--- src/rtl/cevero_vf_sequencer.sv ---
// Applies DVFS voltage/frequency targets to the regulator and clock generator in a safe order:
// voltage rises before frequency rises, frequency falls before voltage falls, with settle and timeout.
module cevero_vf_sequencer #(
  parameter int VW             = 3,
  parameter int FW             = 32,
  parameter int DEF_VOLTAGE    = 5,
  parameter int DEF_FREQ       = 150,
  parameter int SETTLE_CYCLES  = 16,
  parameter int TIMEOUT_CYCLES = 1024
) (
  input  logic          clk_i,
  input  logic          rst_i,
  input  logic [VW-1:0] target_voltage_i,
  input  logic [FW-1:0] target_freq_i,
  output logic [VW-1:0] vreg_code_o,
  output logic          vreg_req_o,
  input  logic          vreg_ack_i,
  output logic [FW-1:0] clk_freq_o,
  output logic          clk_req_o,
  input  logic          clk_ack_i,
  output logic          busy_o,
  output logic          done_o,
  output logic          fault_o,
  output logic [2:0]    dbg_state_o
);

  // Handshake: a req is a level held from entry into its REQ state until the matching ack is
  // sampled high on a rising edge (an ack in the first req cycle counts); the req drops the
  // following cycle. Acks sampled while not in the matching REQ state are ignored.

  localparam int CMAX = (SETTLE_CYCLES > TIMEOUT_CYCLES) ? SETTLE_CYCLES : TIMEOUT_CYCLES;
  localparam int CW   = $clog2(CMAX + 1);

  typedef enum logic [2:0] {
    IDLE        = 3'd0,
    VOLT_REQ    = 3'd1,
    VOLT_SETTLE = 3'd2,
    FREQ_REQ    = 3'd3,
    FAULT       = 3'd4
  } state_t;

  state_t        state_q, state_d;
  logic [VW-1:0] cur_v, tgt_v, vreg_code_q;
  logic [FW-1:0] cur_f, tgt_f, clk_freq_q;
  logic          up_q;
  logic          done_q;
  logic [CW-1:0] cnt_q;

  logic latch, cnt_clr, v_ack, f_ack, finish;
  logic mismatch, volt_then_freq, timeout_hit, settle_hit;

  assign mismatch       = (target_voltage_i != cur_v) || (target_freq_i != cur_f);
  assign volt_then_freq = up_q && (tgt_f != cur_f);
  assign timeout_hit    = (cnt_q == CW'(TIMEOUT_CYCLES - 1));
  assign settle_hit     = (cnt_q >= CW'(SETTLE_CYCLES - 1));

  always_comb begin
    state_d = state_q;
    latch   = 1'b0;
    cnt_clr = 1'b0;
    v_ack   = 1'b0;
    f_ack   = 1'b0;
    finish  = 1'b0;
    case (state_q)
      IDLE: begin
        if (mismatch) begin
          latch   = 1'b1;
          cnt_clr = 1'b1;
          if (target_voltage_i > cur_v)   state_d = VOLT_REQ;
          else if (target_freq_i != cur_f) state_d = FREQ_REQ;
          else                             state_d = VOLT_REQ;
        end
      end
      VOLT_REQ: begin
        if (vreg_ack_i) begin
          v_ack   = 1'b1;
          cnt_clr = 1'b1;
          if (SETTLE_CYCLES != 0) state_d = VOLT_SETTLE;
          else if (volt_then_freq) state_d = FREQ_REQ;
          else                     finish  = 1'b1;
        end else if (timeout_hit) begin
          state_d = FAULT;
        end
      end
      VOLT_SETTLE: begin
        if (settle_hit) begin
          cnt_clr = 1'b1;
          if (volt_then_freq) state_d = FREQ_REQ;
          else                finish  = 1'b1;
        end
      end
      FREQ_REQ: begin
        if (clk_ack_i) begin
          f_ack   = 1'b1;
          cnt_clr = 1'b1;
          if (!up_q && (tgt_v != cur_v)) state_d = VOLT_REQ;
          else                           finish  = 1'b1;
        end else if (timeout_hit) begin
          state_d = FAULT;
        end
      end
      FAULT:   state_d = FAULT;
      default: state_d = IDLE;
    endcase
    if (finish) state_d = IDLE;
  end

  always_ff @(posedge clk_i or posedge rst_i) begin
    if (rst_i) begin
      state_q     <= IDLE;
      cur_v       <= VW'(DEF_VOLTAGE);
      cur_f       <= FW'(DEF_FREQ);
      tgt_v       <= VW'(DEF_VOLTAGE);
      tgt_f       <= FW'(DEF_FREQ);
      up_q        <= 1'b0;
      vreg_code_q <= VW'(DEF_VOLTAGE);
      clk_freq_q  <= FW'(DEF_FREQ);
      done_q      <= 1'b0;
      cnt_q       <= '0;
    end else begin
      state_q <= state_d;
      done_q  <= finish;
      if (latch) begin
        tgt_v <= target_voltage_i;
        tgt_f <= target_freq_i;
        up_q  <= (target_voltage_i > cur_v);
      end
      if (v_ack) cur_v <= tgt_v;
      if (f_ack) cur_f <= tgt_f;
      // Outputs are loaded on REQ entry and then held, including through FAULT.
      if ((state_d == VOLT_REQ) && (state_q != VOLT_REQ))
        vreg_code_q <= latch ? target_voltage_i : tgt_v;
      if ((state_d == FREQ_REQ) && (state_q != FREQ_REQ))
        clk_freq_q <= latch ? target_freq_i : tgt_f;
      if (cnt_clr)                  cnt_q <= '0;
      else if (cnt_q != CW'(CMAX))  cnt_q <= cnt_q + CW'(1);
    end
  end

  assign vreg_code_o = vreg_code_q;
  assign clk_freq_o  = clk_freq_q;
  assign vreg_req_o  = (state_q == VOLT_REQ);
  assign clk_req_o   = (state_q == FREQ_REQ);
  assign busy_o      = (state_q != IDLE) && (state_q != FAULT);
  assign done_o      = done_q;
  assign fault_o     = (state_q == FAULT);
  assign dbg_state_o = state_q;

endmodule

--- config.mk ---
export PLATFORM = ihp-sg13g2
export DESIGN_NAME = cevero_vf_sequencer
export DESIGN_NICKNAME = d
export VERILOG_FILES = /design/src/rtl/cevero_vf_sequencer.sv
export SDC_FILE = /design/constraint.sdc
export NUM_CORES = 1
export LEC_CHECK = 0
export BUFFER_PORTS_ARGS = -buffer_cell sg13g2_buf_2
export CORE_MARGIN = 24
export CORE_UTILIZATION = 45
export DETAILED_ROUTE_END_ITERATION = 6
export MAX_ROUTING_LAYER = Metal4
export PLACE_DENSITY = 0.76
export SLEW_MARGIN = 40
export SYNTH_ARGS = -nofsm -noshare
export SYNTH_HDL_FRONTEND = slang
export SYNTH_SLANG_ARGS = --single-unit
--- constraint.sdc ---
create_clock -name clk_i -period 2.6 [get_ports clk_i]
set_clock_uncertainty 0.15 [all_clocks]
set_input_delay 0.26 -clock clk_i [delete_from_list [all_inputs] [get_ports clk_i]]
set_output_delay 0.26 -clock clk_i [all_outputs]
set_load 0.01 [all_outputs]
==> flow_summary.ini, run 1 <==
[yosys]
postSynthAreaPerCell_um2 = 23.7
synth_area_um2 = 10400
ys_warn_count = 1
mappedNetlistNets = 477
post-synth-top-area-cell = dfrbpq_1
ys.flop_type = dfrbpq_1
yosysSeqAreaShare = 0.572
synthTopCellsByArea = dfrbpq_1 (57%), mux2_1 (13%), xor2_1 (9.7%)
yosys.cell_types.count = 32
yosys.area.top_type_share = 0.572
ys_ff_latch = 121
syn_inst = 438

[place]
portBuffers = 81
placed_area_um2 = 11100
hpwl_mm = 15.0
place_congestion = 0.611
dpl_worst_slack_ns = 0.354
dp.cells = 546

[sta]
drv_fanout = 1
fin_setup_tns_ns = 0
finalCriticalPeriod_ns = 2.28
rsz0062_at_grt = no
fmax_mhz = 440
period_share = 0.875
finalMaxSlewViolations = 0
fin_ws_ns = 0.325
worstMarginPinSlew_ns = 0.368
slew_headroom = 0.853
holdWs_ns = 0.0148
finalHoldViolations = 0
setup_viol = 0

[die]
taps = 0
die_w_um = 200
initial_utilization = 0.464
core-area_um2 = 22400
die-area_um2 = 39900
pin_count = 82
die_y_um = 200
fp-row-count = 39

[clock_network]
tritoncts = built
ctsHoldBuffers = 31
numClockSinks = 121
clock_path_buffers = 3
clock_latency_ns = 0.36
clk_pin_slew_ns = 0.02
cts_resized = 0
cts_root_buf = buf_8
numCtsBuffers = 49
cts_max_level = 5
postCtsSetupBuffers = 0

[cells_and_area]
layout-drive-gt1-share = 0.264
syn2layout_area_growth_pct = 27.2
layout_common_cells = dfrbpq_1 (121), buf_2 (83), mux2_1 (76)
multi_input_area_um2 = 4060
regArea_um2 = 5930
layout_commonest_cell = dfrbpq_1
antenna_cells = 0
n_fill_cell = 1063
finalNonFillerCells = 633
fin_area_um2 = 13200
final_util = 0.590
nets = 667

[worst_setup_path]
cp_num_buf_inv = 4
path_cells = dlygate4sd3_1 -> buf_2 -> xnor2_1 -> nor4_1 -> nand4_1 -> or2_1 -> o21ai_1 -> buf_1 -> and4_2 -> buf_1 -> nor2b_1
end_kind = flip-flop
cp_max_fo = 8
path_class = primary input to flip-flop
cpMostUsedCell = buf_1
critPathTopFamily = simple AND/OR/NAND/NOR gates
cp_slowest_cell = dlygate4sd3_1
arrival_ns = 2.36
max_stage_delay_ns = 0.36
start_kind = primary input
required_ns = 2.69

[route]
routedWlPerCell_um = 31.6
drc = 0
dr.first_iter.drc_count = 192
num_vias = 3949
ant_nets = 0
vias_per_cell = 6.24
drt-total-wl_mm = 20.0
drt-pass1-iter-count = 4

[global_routing]
overflow = 0
antenna_found_initial = 0
grt_usage = 0.0951
grt_pass1_wl_mm = 30.8
grt_pass1_vias = 4332
grt_max_degree = 17

[run]
maxCapViolations = 0

[pwr]
power_mw = 5.17
powerDensity_nw_per_um2 = 392
vdd_drop_max_uv = 11600
leakagePower_nw = 695

[run_status]
outcome = finished with violations
violations = max-fanout violations

[worst_hold_path]
hold_class = primary input to flip-flop
==> where the power goes <==
group	internal [mW]	total [mW]	switching, mW
logic	0.0560	0.111	0.0548
clock network	1.83	2.54	0.718
registers	2.51	2.51	0.000264
==> area by class of cell <==
cell class | count | share of cell area
clock inverters | 7 | 0.00289
clock buffers | 49 | 0.114
repair buffers | 154 | 0.117
inverters | 21 | 0.00880
flip-flops and latches | 121 | 0.449
multi-input cells | 281 | 0.308
==> flip-flops by register name, indices dropped and copies added (netlist names) <==
| signal | flops |
|---|---|
| dbg_state_o | 3 |
| cur_f | 32 |
| clk_freq_o | 32 |
| cur_v | 3 |
| vreg_code_o | 3 |
| up_q | 1 |
| tgt_v | 3 |
| tgt_f | 32 |
| cnt_q | 11 |
| done_o | 1 |
==> worst paths after layout <==
kind	start	to	slack (ns)	cells past startpoint
setup / recovery	target_freq_i[4]	cnt_q[9]$_DFFE_PP0P_	0.32	11
hold / removal	target_freq_i[14]	tgt_f[14]$_DFF_PP0_	0.01	2
setup reg to reg	cnt_q[1]$_DFFE_PP0P_	clk_freq_o[26]$_DFFE_PP0P_	0.44	8
hold reg to reg	clk_freq_o[9]$_DFFE_PP0P_	clk_freq_o[9]$_DFFE_PP0P_	0.16	1
max in group asynchronous	rst_i	clk_freq_o[22]$_DFFE_PP0P_	1.57	5
min in group asynchronous	rst_i	vreg_code_o[1]$_DFFE_PP0P_	0.02	2
==> Yosys cell counts (8+ instances only) <==
cell type	n
xor2_1	69
nand4_1	8
o21ai_1	8
nor4_1	17
inv_1	21
xnor2_1	9
mux2_1	76
mux2_2	29
buf_8	9
dfrbpq_1	121
nand2_1	10
and2_1	12
==> routing by layer <==
metal / global-route usage / wire, um
Metal2: 0.179 / 11100
Metal3: 0.104 / 8450
Metal4: 0 / 416
Metal5: - / 0
==> worst reg2reg max path, delay by kind of cell, from the launching register on <==
kind / cells / stage delay [ns]
AOI/OAI and AO/OA: 2 / 0.22
DFF: 1 / 0.23
muxes: 1 / 0.23
buffers and inverters: 1 / 0.26
and+or+nand+nor: 4 / 0.96
==> logic make-up (layout without fill, tap and decap cells) <==
group           Yosys count  after routing  synth area share
flops                   121            121             0.572
mux                     105            105             0.189
simple gates             81             81            0.0775
xor+xnor                 78             78             0.109
buf+inv                  36            231            0.0373
compound gates           17             17            0.0157
Note: power is estimated with default switching activity, not from simulation.
==> run 2, diff against run 1 <==
--- a/config.mk
+++ b/config.mk
@@ -5,12 +5,12 @@
 export SDC_FILE = /design/constraint.sdc
 export NUM_CORES = 1
 export LEC_CHECK = 0
-export BUFFER_PORTS_ARGS = -buffer_cell sg13g2_buf_2
 export CORE_MARGIN = 24
 export CORE_UTILIZATION = 45
 export DETAILED_ROUTE_END_ITERATION = 6
+export DONT_BUFFER_PORTS = 1
 export MAX_ROUTING_LAYER = Metal4
-export PLACE_DENSITY = 0.76
+export PLACE_DENSITY = 0.72
 export SLEW_MARGIN = 40
 export SYNTH_ARGS = -nofsm -noshare
 export SYNTH_HDL_FRONTEND = slang
==> constraint.sdc (replaced) <==
create_clock -name clk_i -period 2.6 [get_ports clk_i]
set_clock_uncertainty 0.15 [all_clocks]
set_input_delay 0.52 -clock clk_i [delete_from_list [all_inputs] [get_ports clk_i]]
set_output_delay 0.52 -clock clk_i [all_outputs]
set_load 0.01 [all_outputs]
==> run 2 against run 1 <==
Compared with the run above:
- global-route usage fell by 0.74 points
- cell count fell by 18%
- flip-flop and latch count did not move
- core utilization fell by 5.7 points
- design area fell by 9.6%
- non-clock buffer count fell by 117
- clock-buffer cell count did not move
- sequential share of layout area rose by 4.8 points
- the run still ends with max-fanout violations unresolved
- fmax rose by 8.4%
==> flow_summary.ini, run 2 (synthesized netlist as in run 1, its figures left out) <==
[run_status]
outcome = finished with violations
violations = max-fanout violations

[worst_hold_path]
hold_depth = 1
min_from = target_freq_i[15]
worst_hold_path.endpoint = tgt_f[15]$_DFF_PP0_
hold_class = primary input to flip-flop

[global_routing]
grt_pass1_vias = 3734
antenna_found_initial = 0
grt_usage = 0.0877
overflow = 0
grt_max_degree = 17
grt_pass1_wl_mm = 27.7

[route]
num_vias = 3465
routed.top_layer = Metal4
vias_per_cell = 6.72
drt-pass1-iter-count = 4
drt-metal2-wl_mm = 10.1
drt-total-wl_mm = 18.6
ant_nets = 0
dr_wl_metal4_um = 412
routedWlPerCell_um = 36.1
drc = 0
dr.first_iter.drc_count = 151
dr_wl_metal3_mm = 8.17

[clock_network]
clk_pin_slew_ns = 0.02
cts_max_level = 5
cts_root_buf = buf_8
clock_latency_ns = 0.36
numCtsBuffers = 49
numClockSinks = 121
tritoncts = built
ctsHoldBuffers = 0
cts_resized = 0
clock_path_buffers = 3
postCtsSetupBuffers = 0

[sta]
finalHoldViolations = 0
setup_viol = 0
finalMaxSlewViolations = 0
drv_fanout = 1
slew_headroom = 0.857
finalCriticalPeriod_ns = 2.10
fmax_mhz = 476
worstMarginPinSlew_ns = 0.360
fin_setup_tns_ns = 0
period_share = 0.808
rsz0062_at_grt = no
fin_ws_ns = 0.500
holdWs_ns = 0.156

[die]
die-area_um2 = 39900
pin_count = 82
taps = 0
fp-row-count = 39
core-area_um2 = 22400
die_y_um = 200
initial_utilization = 0.464
die_w_um = 200

[place]
portBuffers = 0
place_congestion = 0.597
dp.cells = 460
dpl_worst_slack_ns = 0.201
placed_area_um2 = 10400
hpwl_mm = 14.3

[worst_setup_path]
arrival_ns = 2.19
end_kind = flip-flop
required_ns = 2.69
max_stage_delay_ns = 0.34
reg2reg_from = cnt_q[1]$_DFFE_PP0P_
r2r_slack_ns = 0.50
reg2reg_to = clk_freq_o[19]$_DFFE_PP0P_
path_cells = nand4_1 -> or4_1 -> a22oi_1 -> and3_1 -> a22oi_1 -> nand2b_2 -> buf_1 -> mux2_1
start_kind = flip-flop
cpMostUsedCell = a22oi_1
cp_num_buf_inv = 1
critPathTopFamily = simple AND/OR/NAND/NOR gates
cp_slowest_cell = or4_1
path_class = flip-flop to flip-flop
worstRegToRegCells = 8
critical_path.startpoint = cnt_q[1]$_DFFE_PP0P_
cp_max_fo = 8

[cells_and_area]
finalNonFillerCells = 516
n_fill_cell = 1141
regArea_um2 = 5930
fin_area_um2 = 11900
layout-drive-gt1-share = 0.176
layout_common_cells = dfrbpq_1 (121), mux2_1 (76), xor2_1 (69)
nets = 550
antenna_cells = 0
syn2layout_area_growth_pct = 15.0
layout_commonest_cell = dfrbpq_1
multi_input_area_um2 = 4060

[pwr]
vdd_drop_max_uv = 4250
leakagePower_nw = 749
powerDensity_nw_per_um2 = 427

[run]
maxCapViolations = 0
run 2: changes by cell type in the layout (fill, tap and decap cells not counted), sizes merged:
cell         delta
buf            -86
dlygate4sd3    -31
run 2: worst max path at each step:
| stage | to | slack (ns) | cells after the start |
|---|---|---|---|
| 5_1_grt | clk_freq_o[21]$_DFFE_PP0P_ | 0.33 | 8 |
| 4_1_cts | clk_freq_o[10]$_DFFE_PP0P_ | 0.48 | 9 |
| 2_1_floorplan | clk_freq_o[0]$_DFFE_PP0P_ | 0.66 | 1 |
| 3_3_place_gp | clk_freq_o[8]$_DFFE_PP0P_ | 0.24 | 9 |
| 3_5_place_dp | clk_freq_o[16]$_DFFE_PP0P_ | 0.20 | 9 |
| 6_report | clk_freq_o[19]$_DFFE_PP0P_ | 0.50 | 8 |
run 2: power by group:
| group | total (mW) | internal (mW) | switching [mW] |
|---|---|---|---|
| registers | 2.51 | 2.51 | 0.000332 |
| clock network | 2.53 | 1.83 | 0.703 |
| logic | 0.0505 | 0.0165 | 0.0340 |
run 2: per-stage QoR:
step           utilization  power (mW)
3_3_place_gp         0.464        2.58
6_report             0.533        5.10
2_1_floorplan            -        2.57
5_1_grt              0.533        5.21
3_5_place_dp         0.464        2.58
4_1_cts              0.533        5.11
run 2: per-layer routing:
layer / vias to the layer above / track usage
Metal5: - / -
Metal4: 0 / 0
Metal3: 68 / 0.0986
Metal2: 1631 / 0.162
Metal1: 1766 / -
run 2: layout make-up:
class                      instances  area share
sequential                       121       0.497
clock inverter                     7     0.00320
multi-input combinational        281       0.340
clock buffer                      49       0.126
timing repair buffer              37      0.0236
inverter                          21     0.00974
==> run 3, diff against run 2 <==
--- a/config.mk
+++ b/config.mk
@@ -5,12 +5,13 @@
 export SDC_FILE = /design/constraint.sdc
 export NUM_CORES = 1
 export LEC_CHECK = 0
+export ABC_AREA = 1
 export CORE_MARGIN = 24
 export CORE_UTILIZATION = 45
 export DETAILED_ROUTE_END_ITERATION = 6
 export DONT_BUFFER_PORTS = 1
 export MAX_ROUTING_LAYER = Metal4
-export PLACE_DENSITY = 0.72
+export PLACE_DENSITY = 0.71
 export SLEW_MARGIN = 40
 export SYNTH_ARGS = -nofsm -noshare
 export SYNTH_HDL_FRONTEND = slang
==> constraint.sdc (replaced) <==
create_clock -name clk_i -period 1.92 [get_ports clk_i]
set_clock_uncertainty 0.15 [all_clocks]
set_input_delay 0.384 -clock clk_i [delete_from_list [all_inputs] [get_ports clk_i]]
set_output_delay 0.384 -clock clk_i [all_outputs]
set_load 0.01 [all_outputs]
==> run 3 against run 2 <==
Compared with the run above:
- the flow still finishes with violations (max-fanout violations)
- fmax increased by 16%
- critical endpoint is now clk_freq_o[28]$_DFFE_PP0P_
- setup slack got worse by 0.39 ns
- core utilization rose by 1.4 points
==> flow_summary.ini, run 3 <==
[cells_and_area]
layout-drive-gt1-share = 0.122
antenna_cells = 0
final_util = 0.547
fin_area_um2 = 13400
layout_commonest_cell = nand2_1
layout_common_cells = nand2_1 (179), dfrbpq_1 (121), nor2_1 (70)
nets = 856
syn2layout_area_growth_pct = 19.2

[yosys]
ys.flop_type = dfrbpq_1
synthTopCellsByArea = dfrbpq_1 (53%), nand2_1 (12%), xnor2_1 (8.1%)
yosys.area.top_type_share = 0.527
yosysSeqAreaShare = 0.527
ys_warn_count = 1
syn_inst = 696
post-synth-top-area-cell = dfrbpq_1
mappedNetlistNets = 735
yosys.cell_types.count = 26
netlist_top_cells_count = nand2_1 (180), dfrbpq_1 (121), nor2_1 (71), xnor2_1 (63), inv_1 (58)
postSynthAreaPerCell_um2 = 16.1
synth_area_um2 = 11200
ys_ff_latch = 121
yosysMostFrequentCell = nand2_1

[die]
die_y_um = 206
initial_utilization = 0.459
core-area_um2 = 24500
pin_count = 82
taps = 0
fp-row-count = 41
die-area_um2 = 42400
die_w_um = 206

[pwr]
p_sw_mw = 3.68
comb_power_share = 0.278
leakagePower_nw = 788
seqPwrFrac = 0.450
powerDensity_nw_per_um2 = 947
p_clk_frac = 0.273
p_sw_frac = 0.290
vdd_drop_max_uv = 28000
internal-power_mw = 9.02

[place]
dpl_worst_slack_ns = -0.0495
place_congestion = 0.614
placed_area_um2 = 11400
hpwl_mm = 18.0
portBuffers = 0

[route]
routedWlPerCell_um = 28.6
num_vias = 5017
dr.first_iter.drc_count = 265
vias_per_cell = 6.10
drt-pass1-iter-count = 5
drt-total-wl_mm = 23.5
drc = 0
ant_nets = 0

[global_routing]
antenna_found_initial = 0
grt_usage = 0.105
overflow = 0
grt_pass1_wl_mm = 36.0
grt_pass1_vias = 5099
grt_max_degree = 17

[worst_hold_path]
min_from = target_freq_i[0]
hold_class = primary input to flip-flop

[sta]
rsz0062_at_grt = yes
fmax_mhz = 552
slew_headroom = 0.900
drv_fanout = 1
period_share = 0.943
finalHoldViolations = 0
finalCriticalPeriod_ns = 1.81
finalMaxSlewViolations = 0
holdWs_ns = 0.0144
fin_ws_ns = 0.110
worstMarginPinSlew_ns = 0.250
fin_setup_tns_ns = 0
setup_viol = 0

[worst_setup_path]
r2r_slack_ns = 0.11
crit_path_end = clk_freq_o[28]$_DFFE_PP0P_
cp_max_fo = 7
critical_path.startpoint = cur_f[4]$_DFFE_PP1P_
arrival_ns = 1.90
reg2reg_from = cur_f[4]$_DFFE_PP1P_
reg2reg_to = clk_freq_o[28]$_DFFE_PP0P_
worstRegToRegCells = 13
path_class = flip-flop to flip-flop
required_ns = 2.01
end_kind = flip-flop
start_kind = flip-flop

[clock_network]
numCtsBuffers = 49
tritoncts = built
cts_root_buf = buf_8
clock_latency_ns = 0.37
numClockSinks = 121
clk_pin_slew_ns = 0.02
cts_max_level = 5
clock_path_buffers = 3

[run]
maxCapViolations = 0

[run_status]
violations = max-fanout violations
outcome = finished with violations
[run 3: worst min path at each step]
stage | to | depth (start not counted)
after floorplan | cnt_q[0]$_DFFE_PP0P_ | 1
after global placement | cnt_q[0]$_DFFE_PP0P_ | 1
after detailed placement | clk_freq_o[7]$_DFFE_PP1P_ | 2
after CTS | tgt_f[11]$_DFF_PP0_ | 2
after global routing | tgt_f[21]$_DFF_PP0_ | 2
final | tgt_f[0]$_DFF_PP0_ | 2
[run 3: area by class of cell]
cell class | count | area [um2]
Inverter | 60 | 332
Sequential cell | 121 | 5930
Multi-Input combinational cell | 488 | 4460
Clock inverter | 7 | 38.1
Fill cell | 1322 | 11100
Timing Repair Buffer | 97 | 1140
Clock buffer | 49 | 1500
[run 3: what timing repair did]
action,CTS,global route
setup buffers,0,1
endpoints found under the setup margin,0,14
gates resized for setup,0,3
hold buffers,25,1
hold endpoints to repair,25,1
[run 3: power by group through the flow]
stage | clock, mW | combinational, mW | sequential (mW)
after floorplan | 0 | 2.82 | 5.54
after global placement | 0 | 3.37 | 5.72
after detailed placement | 0 | 3.46 | 5.75
after CTS | 3.48 | 3.52 | 5.74
after global routing | 3.62 | 3.95 | 5.83
final | 3.46 | 3.52 | 5.71
[run 3: per-stage QoR]
| stage | instances | power [mW] |
|---|---|---|
| 3_5_place_dp | 739 | 9.21 |
| 5_1_grt | 822 | 13.4 |
| 2_1_floorplan | 696 | 8.35 |
| 3_3_place_gp | 739 | 9.09 |
| 6_report | 822 | 12.7 |
| 4_1_cts | 820 | 12.7 |
[run 3: cells by family (layout without fill, tap and decap cells)]
group,count (synthesis),in the layout,share of synthesized area
AND/OR/NAND/NOR,339,339,0.238
multiplexers,6,6,0.00969
flip-flops,121,121,0.527
XOR/XNOR,67,67,0.0865
buffers and inverters,87,213,0.0762
AO/OA/AOI/OAI,76,76,0.0623
[run 3: critical path: stages, from the launching register on]
cell,delay [ns]
dfrbpq_1,0.21
xor2_1,0.20
nand2_2,0.08
nor2_2,0.07
nand2_2,0.06
nor2_2,0.08
nand3_1,0.13
a21oi_1,0.17
nand2_2,0.09
nand3_1,0.11
buf_8,0.12
buf_1,0.09
nand2_1,0.07
nand2_1,0.05
[run 3: metal layers]
layer,wire length (um),share of wire,GRT usage,up-vias
Metal1,-,-,-,2552
Metal2,13000,0.55,0.200,2341
Metal5,0,0,-,-
Metal4,806,0.034,0.00157,0
Metal3,9690,0.41,0.111,124
